$ cat src/rtl/serial_chunk_adder.sv
// Signed add/subtract over WIDTH bits, CHUNK bits per clock, with valid/ready handshakes.
// Produces sum, carry, the exact WIDTH+1 result and {N,Z,C,V} flags.
module serial_chunk_adder #(
    parameter int WIDTH = 5,
    parameter int CHUNK = 1
) (
    input  logic             clk,
    input  logic             rst_n,
    input  logic             in_valid,
    output logic             in_ready,
    input  logic [WIDTH-1:0] a,
    input  logic [WIDTH-1:0] b,
    input  logic             cin,
    input  logic             sub,
    output logic             out_valid,
    input  logic             out_ready,
    output logic [WIDTH-1:0] sum,
    output logic             cout,
    output logic [WIDTH:0]   result,
    output logic [3:0]       flags
);
    localparam int NCHUNK = WIDTH / CHUNK;
    localparam int CW     = (NCHUNK > 1) ? $clog2(NCHUNK) : 1;

    if (WIDTH < 2 || CHUNK < 1 || CHUNK > WIDTH || (WIDTH % CHUNK) != 0) begin : g_bad_params
        $error("serial_chunk_adder: illegal WIDTH/CHUNK combination");
    end

    typedef enum logic [1:0] {IDLE, BUSY, DONE} state_t;

    state_t           state;
    logic [WIDTH-1:0] a_sh;
    logic [WIDTH-1:0] b_sh;
    logic [WIDTH-1:0] sum_acc;
    logic [CW-1:0]    cnt;
    logic             carry;
    logic             sign_a;
    logic             sign_b;

    logic             accept;
    logic             last;
    logic [WIDTH-1:0] b_eff;
    logic [CHUNK:0]   csum;
    logic [WIDTH-1:0] sum_next;
    logic             top_bit;

    assign in_ready = (state == IDLE) || (state == DONE && out_ready);
    assign accept   = in_valid && in_ready;
    assign b_eff    = sub ? ~b : b;
    assign last     = (cnt == CW'(NCHUNK - 1));

    // Operands shift right each cycle; result chunks enter at the top of sum_acc.
    always_comb begin
        csum     = {1'b0, a_sh[CHUNK-1:0]} + {1'b0, b_sh[CHUNK-1:0]} + (CHUNK+1)'(carry);
        sum_next = sum_acc >> CHUNK;
        sum_next[WIDTH-1 -: CHUNK] = csum[CHUNK-1:0];
        // Sign extension of both operands plus the final carry gives the exact top bit.
        top_bit  = sign_a ^ sign_b ^ csum[CHUNK];
    end

    always_ff @(posedge clk or negedge rst_n) begin
        if (!rst_n) begin
            state     <= IDLE;
            a_sh      <= '0;
            b_sh      <= '0;
            sum_acc   <= '0;
            cnt       <= '0;
            carry     <= 1'b0;
            sign_a    <= 1'b0;
            sign_b    <= 1'b0;
            out_valid <= 1'b0;
            sum       <= '0;
            cout      <= 1'b0;
            result    <= '0;
            flags     <= '0;
        end else if (accept) begin
            state     <= BUSY;
            a_sh      <= a;
            b_sh      <= b_eff;
            carry     <= sub ? 1'b1 : cin;
            sign_a    <= a[WIDTH-1];
            sign_b    <= b_eff[WIDTH-1];
            sum_acc   <= '0;
            cnt       <= '0;
            out_valid <= 1'b0;
        end else begin
            case (state)
                BUSY: begin
                    a_sh    <= a_sh >> CHUNK;
                    b_sh    <= b_sh >> CHUNK;
                    carry   <= csum[CHUNK];
                    sum_acc <= sum_next;
                    cnt     <= cnt + CW'(1);
                    if (last) begin
                        state     <= DONE;
                        out_valid <= 1'b1;
                        sum       <= sum_next;
                        cout      <= csum[CHUNK];
                        result    <= {top_bit, sum_next};
                        flags     <= {sum_next[WIDTH-1], sum_next == '0, csum[CHUNK],
                                      top_bit ^ sum_next[WIDTH-1]};
                    end
                end
                DONE: begin
                    if (out_ready) begin
                        state     <= IDLE;
                        out_valid <= 1'b0;
                    end
                end
                default: ;
            endcase
        end
    end
endmodule

$ cat config.mk
export PLATFORM = asap7
export DESIGN_NAME = serial_chunk_adder
export DESIGN_NICKNAME = d
export VERILOG_FILES = /design/src/rtl/serial_chunk_adder.sv
export SDC_FILE = /design/constraint.sdc
export NUM_CORES = 1
export LEC_CHECK = 0
export BUFFER_PORTS_ARGS = -buffer_cell BUFx2_ASAP7_75t_R
export CAP_MARGIN = 20
export CORE_MARGIN = 1
export CORE_UTILIZATION = 60
export CORNER = BC
export CTS_CLUSTER_DIAMETER = 15
export DETAILED_ROUTE_END_ITERATION = 12
export GPL_ROUTABILITY_DRIVEN = 0
export PLACE_DENSITY = 0.86
export REMOVE_ABC_BUFFERS = 1
export SKIP_LAST_GASP = 1
export SLEW_MARGIN = 20
export SYNTH_ARGS = -nofsm -noshare
export SYNTH_HDL_FRONTEND = slang
export SYNTH_SLANG_ARGS = --single-unit
export TNS_END_PERCENT = 100
$ cat constraint.sdc
# times in ps, capacitances in fF
create_clock -name clk -period 370 [get_ports clk]
set_clock_uncertainty 15 [all_clocks]
set_input_delay 18.5 -clock clk [delete_from_list [all_inputs] [get_ports clk]]
set_output_delay 18.5 -clock clk [all_outputs]
set_load 1 [all_outputs]
# After elaboration in Yosys (flattened, before gate mapping)

Cells that the tools add are included.

Input bits: 16
Bits in registers: 40
Word-level logic and storage cells: 55
Output and inout port bits: 18

Bitwise gates (word level): 5
Muxes and demuxes: 20
Equality and inequality tests: 5
Add/subtract/negate cells: 3
Reductions and logical operators: 9

Operators with widths:

| kind                                                             | count |
|---|---|
| 5-bit 2-to-1 mux                                                 | 7 |
| 1-bit 2-to-1 mux                                                 | 6 |
| 2-bit 2-to-1 mux                                                 | 3 |
| 3-bit 2-to-1 mux                                                 | 2 |
| 3-bit inequality test (second input constant)                    | 2 |
| 3-bit AND reduction                                              | 2 |
| 5-bit zero test                                                  | 1 |
| 5-bit NOT                                                        | 1 |
| 2-bit case mux with 2 select lines                               | 1 |
| 3-bit by 1-bit adder with 3-bit output (second input constant)   | 1 |
| 3-bit == test (second input constant)                            | 1 |
| 3-bit nonzero test                                               | 1 |
| 1-bit bitwise XOR                                                | 3 |
| 1-bit by 1-bit adder with 2-bit output                           | 1 |
| 2-bit by 1-bit adder with 2-bit output                           | 1 |
| 2-bit by 1-bit == test with 1-bit output (second input constant) | 1 |
| 2-bit == test (second input constant)                            | 1 |
| 1-bit logical AND                                                | 2 |
| 2-bit zero test                                                  | 1 |
| 1-bit case mux with 2 select lines                               | 1 |
| 2-bit nonzero test                                               | 1 |
| 1-bit logical OR                                                 | 1 |
| 1-bit NOT                                                        | 1 |

# Longest topological paths before layout

Gate-level depths: netlist (run 1).

Word-level depth: 6
Mapped depth: 5
Mapped depth without buffers: 5

# Worst setup path after synthesis (run 1)

OpenSTA, ideal clock, no wires.

Kind: register to register
Start point: register b_sh[0]
End point: register flags[0]
Setup slack: 177.8 ps
Stages on the path, launching flop included: 6
Required time: 340.3 ps
Data arrival time: 162.5 ps
Path buffers: 0
Library setup time: 14.7 ps
Cell sequence: DFFASRHQNx1 > FAx1 > XNOR2x2 > XNOR2x2 > XNOR2x2 > OA21x2

Longest elaborated chain between the ends: 4

RTL lines:

| element                                | RTL line | source |
|---|---|---|
| from (decl)                            | 33       | `logic [WIDTH-1:0] b_sh;` |
| from (signal assigned)                 | 90       | `b_sh <= b_sh >> CHUNK;` |
| 1-bit by 1-bit adder with 2-bit output | 54       | `csum = {1'b0, a_sh[CHUNK-1:0]} + {1'b0, b_sh[CHUNK-1:0]} + (CHUNK+1)'(carry);` |
| 2-bit by 1-bit adder with 2-bit output | 54       |  |
| via csum[1]                            | 43       | `logic [CHUNK:0] csum;` |
| 1-bit bitwise XOR                      | 58       | `top_bit = sign_a ^ sign_b ^ csum[CHUNK];` |
| 1-bit bitwise XOR                      | 101      | `top_bit ^ sum_next[WIDTH-1]};` |
| to (signal assigned)                   | 100      | `flags <= {sum_next[WIDTH-1], sum_next == '0, csum[CHUNK],` |
| to (decl)                              | 20       | `output logic [3:0] flags` |

The timed path passes the listed nets, and every way through them passes these cells.
A chain may end at the register's enable or synchronous reset.

==> metrics.md, run 1 <==
| Metric | Value |
|---|---|
| Worst setup EP type | flip-flop |
| Standard-cell rows | 22 |
| CTS tree | built |
| Multi-input logic area | around 9.2 um2 |
| Power density over the cells | roughly 25000 mW/mm2 |
| Yosys warnings | 1 |
| Synth top cells by count | 31 x DFFASRHQNx1, 23 x INVx1, 14 x AO21x1, 12 x OA21x2, 11 x NAND2x1 |
| Post-Place Cells | 251 |
| CORE AREA | 36.9 um2 |
| H-Tree Depth | 2 |
| Cell taking the most area after synthesis | DFFASRHQNx1 |
| Cells after synthesis | 158 |
| Post-DR vias/cell | 5.79 |
| Iter 0 DRT Violations | 34 |
| Final worst path period need | 239 ps |
| Post-synthesis sequential area ratio | 50.1% |
| Critical path class | reg -> reg |
| Synth top area share | 50.1% |
| # clock sinks | 31 |
| Maximum root-to-sink buffer count | 2 |
| Maximum fanout along the worst path | 20 |
| DR WL/cell | 1.51 um |
| Unrepaired setup endpoints after global routing | false |
| Clock latency at the later pin of the worst-skew pair | 36 ps |
| Achievable Freq | about 4200 MHz |
| Vias | 1604 |
| Most frequent cell after synthesis | DFFASRHQNx1 |
| Post-synth top flop | DFFASRHQNx1 |
| DRC viols | 0 |
| Synth Register Bits | 31 |
| Period utilisation layout | 64.6% |
| Headroom to the max-slew limit | 62.5% |
| Final setup viols | 0 |
| Area grow syn2layout | 24.9% |
| CP delay by family, top | simple AND/OR/NAND/NOR gates |
| MaxCap Viol Count | 0 |
| Dpl ws | 137 ps |
| Fin Hold WS | 2.03 ps |
| CP Data Arrival Time | 247 ps |
| Post-Layout Cell Count | between 200 and 300 |
| Vias in the first global route | ~1500 |
| Leak | 0.0138 uW |
| Postcts setup bufs | 0 |
| Layout fillers | 162 |
| Post-Syn Area | 23.4 um2 |
| Top cells by area, synth | DFFASRHQNx1 50%, XNOR2x2 5.5%, AO21x1 5.2% |
| Worst Path Buf+Inv | 1 |
| Starting Density | 63.6% |
| CP max-delay cell | DFFASRHQNx1 |
| Outcome | complete, no violations |
| Initial DRT Pass Iterations | 2 |
| Worst-Margin Slew | 120 ps |
| Top Ports | 34 |
| Final Slew Violations | 0 |
| Total congestion overflow | 0 |
| Die W | 8.25 um |
| HP Class | in -> reg |
| Die Y | between 8 and 9 um |
| Startpoint class of the critical path | flip-flop |
| Total die area | 68.1 um2 |
| CTS Buf Count | 5 |
| CP peak stage delay | between 80 and 90 ps |
| Sum Neg Setup Slack | 0 ps |
| Flop-to-flop setup slack | between 100 and 150 ps |
| First-pass GRT wire length | 668 um |
| Post-DRT Antenna Nets | 0 |
| CP cell instances | INVx3, OR5x1, NAND2x1, OA21x2 |
| FF+latch area | 11.8 um2 |
| WP data required | 378 ps |
| Ys async rst share | 100% |
| Final nets | 249 |
| Clk pin slew, worst setup/hold paths | 21 ps |
| Count of different cell masters after synthesis | 27 |
| Final hold violation count | 0 |
| Total GRT Usage | 7.79% |
| Largest net degree at the start of global routing | 32 |
| Layout cell share with drive strength beyond 1 | 39.5% |
| Post-DP HPWL | between 300 and 400 um |
| Port buffer count | 33 |
| WL final | 418 um |
| Syn avg cell area | approximately 0.15 um2 |
| Root Buffer | BUFx2 |
| Power Total | 739 uW |
| Ant diodes | 0 |
| Final setup margin | 131 ps |
| Max VDD drop | 7630 uV |
-- layer usage --
layer  part of all wire (%)  track usage [%]  wire, um  up-vias
M7                        0                0         0        -
M6                        0                0         0        0
M5                      3.3             2.26        14        0
M4                       12             3.93        50       19
M3                       53             16.7       222      107
M2                       31             15.2       130      859
M1                        -                -         -      619
-- power breakdown --
part / internal, uW / total, uW / switching [uW]
Clock: 45.7 / 86.8 / 41.1
Sequential: 216 / 273 / 57.0
Combinational: 211 / 379 / 169
Total: 472 / 739 / 267
-- cells by family (layout without fill, tap and decap cells) --
kind of cell               after synthesis  in the layout  synth area share [%]
AOI/OAI and AO/OA                       41             41                  18.0
xor gates and xnor gates                 9              9                  6.16
adders and majority gates                1              1                 0.871
buffers and inverters                   39             84                  10.4
DFF                                     31             31                  50.1
other                                    1             31                 0.187
and+or+nand+nor                         36             36                  14.2
-- per-stage QoR --
step / utilization (%) / instance area (um2)
6_report: 79.4 / 29.3
5_1_grt: 79.4 / 29.3
4_1_cts: 79.4 / 29.3
3_5_place_dp: 73.7 / 27.2
3_3_place_gp: 73.7 / 27.2
2_1_floorplan: - / 23.5
-- tightest hold or removal path: cells and delay by family --
kind	cells	cell delay, ps
AOI/OAI and AO/OA	2	26
buffers and inverters	2	22
-- cell type report --
type | count | share of cell area, %
Timing Repair Buffer | 51 | 12.7
Tie cell | 31 | 4.63
Sequential cell | 31 | 40.1
Tap cell | 44 | 4.38
Clock buffer | 8 | 2.69
Inverter | 25 | 4.03
Multi-Input combinational cell | 87 | 31.5
-- cells in the final DEF (no fill, tap or decap), drive strengths merged, types with 4 or more instances in the layout --
| cell type | synthesis | final |
|---|---|---|
| XNOR2 | 8 | 8 |
| NAND2 | 11 | 11 |
| OR3 | 5 | 5 |
| BUF | 14 | 59 |
| INV | 25 | 25 |
| OAI21 | 4 | 4 |
| AND2 | 8 | 8 |
| AO21 | 14 | 14 |
| DFFASRHQN | 31 | 31 |
| TIEHI | 1 | 31 |
| AOI21 | 5 | 5 |
| AO32 | 4 | 4 |
| OA21 | 12 | 12 |
| AND3 | 7 | 7 |
-- final timing paths --
check                           from          to  depth (start not counted)
setup / recovery           out_valid      sum[3]                          4
hold / removal                  a[3]     a_sh[3]                          4
setup reg to reg           out_valid      sum[3]                          4
hold reg to reg               sign_b      sign_b                          1
max in group asynchronous      rst_n  sum_acc[2]                          3
min in group asynchronous      rst_n      sign_b                          3
-- registers in the layout, indices dropped and copies added (netlist names) --
| register | count |
|---|---|
| a_sh | 5 |
| b_sh | 5 |
| carry | 1 |
| cnt | 3 |
| flags | 3 |
| out_valid | 1 |
| result | 2 |
| sign_a | 1 |
| sign_b | 1 |
| state | 1 |
| sum | 4 |
| sum_acc | 4 |
-- timing repair --
item	4_1_cts	5_1_grt
hold buffers	18	0
hold endpoints to repair	45	0
gates resized for setup	0	0
(Power assumes the default switching activity.)
==> inputs of run 2 (changes only) <==
ABC_AREA = 1   (was unset)
CORE_UTILIZATION = 56   (was 60)
PLACE_DENSITY = 0.81   (was 0.86)
clock period = 230 ps   (was 370 ps; I/O delays follow)
==> metrics.md, run 2 <==
| Metric | Value |
|---|---|
| Outcome | complete, no violations |
| Syn avg cell area | 0.152 um2 |
| RR Endpoint | flags[2] |
| Multi-input logic area | 9.99 um2 |
| M3 wire length | 252 um |
| Commonest non-fill, non-tap cell in the layout | BUFx2 |
| # clock sinks | 31 |
| Top Ports | 34 |
| Max VDD drop | 2300 uV |
| MaxCap Viol Count | 0 |
| Count of different cell masters after synthesis | 26 |
| WHS Endpoint | b_sh[2] |
| CTS tree | built |
| Clock latency at the later pin of the worst-skew pair | around 37 ps |
| Die W | 8.57 um |
| Synth top area share | between 40% and 50% |
| Vias in the first global route | 1724 |
| WL M4 | 44 um |
| Power density over the cells | 9700 mW/mm2 |
| FF+latch area | 11.8 um2 |
| FF-to-FF path depth | 4 |
| Post-synthesis sequential area ratio | 48.6% |
| Iter 0 DRT Violations | 23 |
| Final setup margin | 18.4 ps |
| Root Buffer | BUFx2 |
| Worst reg2reg startpoint | b_sh[0] |
| Top cells by area, synth | DFFASRHQNx1 49%, NOR2x1 5.8%, OAI22x1 4.8% |
| Ys async rst share | 100% |
| Final hold violation count | 0 |
| Starting Density | between 50% and 60% |
| Total congestion overflow | 0 |
| Dpl ws | 23.8 ps |
| Vias | 1670 |
| Clk pin slew, worst setup/hold paths | 22 ps |
| Post-DR vias/cell | 5.53 |
| Fin util | 75.0% |
| Synth top cells by count | 31 x DFFASRHQNx1, 23 x INVx1, 16 x NOR2x1, 11 x NAND2x1 |
| Initial DRT Pass Iterations | 3 |
| DR WL/cell | 1.52 um |
| Hold Crit Depth | 5 |
| Post-synth top flop | DFFASRHQNx1 |
| HP Class | in -> reg |
| Cell taking the most area after synthesis | DFFASRHQNx1 |
| Achievable Freq | between 4000 and 5000 MHz |
| Wl on M2 | 145 um |
| Final Slew Violations | 0 |
| Area grow syn2layout | 31.2% |
| Post-DRT Antenna Nets | 0 |
| Most frequent cell after synthesis | DFFASRHQNx1 |
| Final nets | 270 |
| DRC viols | 0 |
| Postcts setup bufs | 0 |
| Top sig layer | M5 |
| Period utilisation layout | between 90% and 100% |
| Sum Neg Setup Slack | 0 ps |
| WP data required | 240 ps |
| Biggest regs | a_sh: 5 flops, b_sh: 5 flops |
| Layout fillers | 198 |
| Power Total | 308 uW |
| Final worst path period need | 212 ps |
| Synth Register Bits | 31 |
| Cells after synthesis | 159 |
| Total GRT Usage | 8.09% |
| CP Data Arrival Time | roughly 220 ps |
| Startpoint class of the critical path | flip-flop |
| Headroom to the max-slew limit | 68.6% |
| First-pass GRT wire length | ~760 um |
| WL final | 458 um |
| Hold Crit Start | b[2] |
| Unrepaired setup endpoints after global routing | false |
| Flop-to-flop setup slack | roughly 18 ps |
| Standard-cell rows | 24 |
| Maximum fanout along the worst path | 3 |
| Final setup viols | 0 |
| CTS Buf Count | 5 |
| Die Y | 8.57 um |
| Worst-Margin Slew | 101 ps |
| Layout cell share with drive strength beyond 1 | 39.8% |
| Worst setup EP type | flip-flop |
| Leak | 0.0175 uW |
| Total die area | 73.5 um2 |
| Ant diodes | 0 |
| Post-Syn Area | 24.2 um2 |
| Fin Hold WS | 2.41 ps |
| H-Tree Depth | 2 |
| Post-DP HPWL | about 330 um |
| Most frequent cells in the layout | 70 x BUFx2, 31 x DFFASRHQNx1, 31 x TIEHIx1, 23 x INVx1, 16 x NOR2x1 |
| CORE AREA | between 40 and 50 um2 |
| Maximum root-to-sink buffer count | 2 |
| Port buffer count | 33 |
| Largest net degree at the start of global routing | 32 |
| Critical path class | reg -> reg |
| Yosys warnings | 1 |
run 2: critical path, cell delays in order (launching register included):
cell and delay, ps:
DFFASRHQNx1 54, FAx1 68, INVx1 23, AND4x1 24, AO21x1 14
run 2: final cells by class:
class | count | area share [%]
Sequential cell | 31 | 37.0
Multi-Input combinational cell | 89 | 31.5
Timing Repair Buffer | 70 | 16.5
Tap cell | 48 | 4.41
Tie cell | 31 | 4.27
Inverter | 25 | 3.67
Clock buffer | 7 | 2.43
Clock inverter | 1 | 0.230
run 2: cells by family (layout without fill, tap and decap cells):
kind of cell	count (synthesis)	in the layout	share of synthesized area [%]
flops	31	31	48.6
compound gates	42	42	20.5
buf+inv	38	103	9.95
xor+xnor	7	7	4.64
other cells	1	31	0.181
simple gates	39	39	15.3
fa+ha+maj	1	1	0.844
run 2: metal layers:
metal | track usage [%] | up-vias
M7 | 0 | -
M6 | 0 | 0
M5 | 2.99 | 0
M4 | 3.35 | 18
M3 | 18.6 | 98
M2 | 14.2 | 901
M1 | - | 653
run 2: stage by stage:
step | std cells | instance area (um2)
final | 302 | 31.7
after global routing | 302 | 31.7
after CTS | 301 | 31.7
after detailed placement | 262 | 28.6
after global placement | 262 | 28.6
after floorplan | 176 | 24.3
run 2: where the power goes:
| part | internal [uW] | leakage, uW | switching [uW] |
|---|---|---|---|
| logic | 16.1 | 0.0135 | 15.6 |
| registers | 125 | 0.00332 | 0 |
| clock network | 80.2 | 0.000647 | 71.4 |
| total | 221 | 0.0175 | 87.0 |
run 2: how the worst max path moves through the flow:
stage / start / to / slack, ps
final: b_sh[0] / flags[2] / 18
after global placement: b_sh[0] / flags[2] / 28
after global routing: out_valid / carry / 12
after floorplan: out_valid / cnt[0] / -7
after detailed placement: b_sh[0] / flags[2] / 24
after CTS: b_sh[0] / flags[2] / 19
run 2: timing repair:
item	4_1_cts	5_1_grt
hold buffers	31	1
gates resized for setup	0	0
endpoints found under the hold margin	45	2
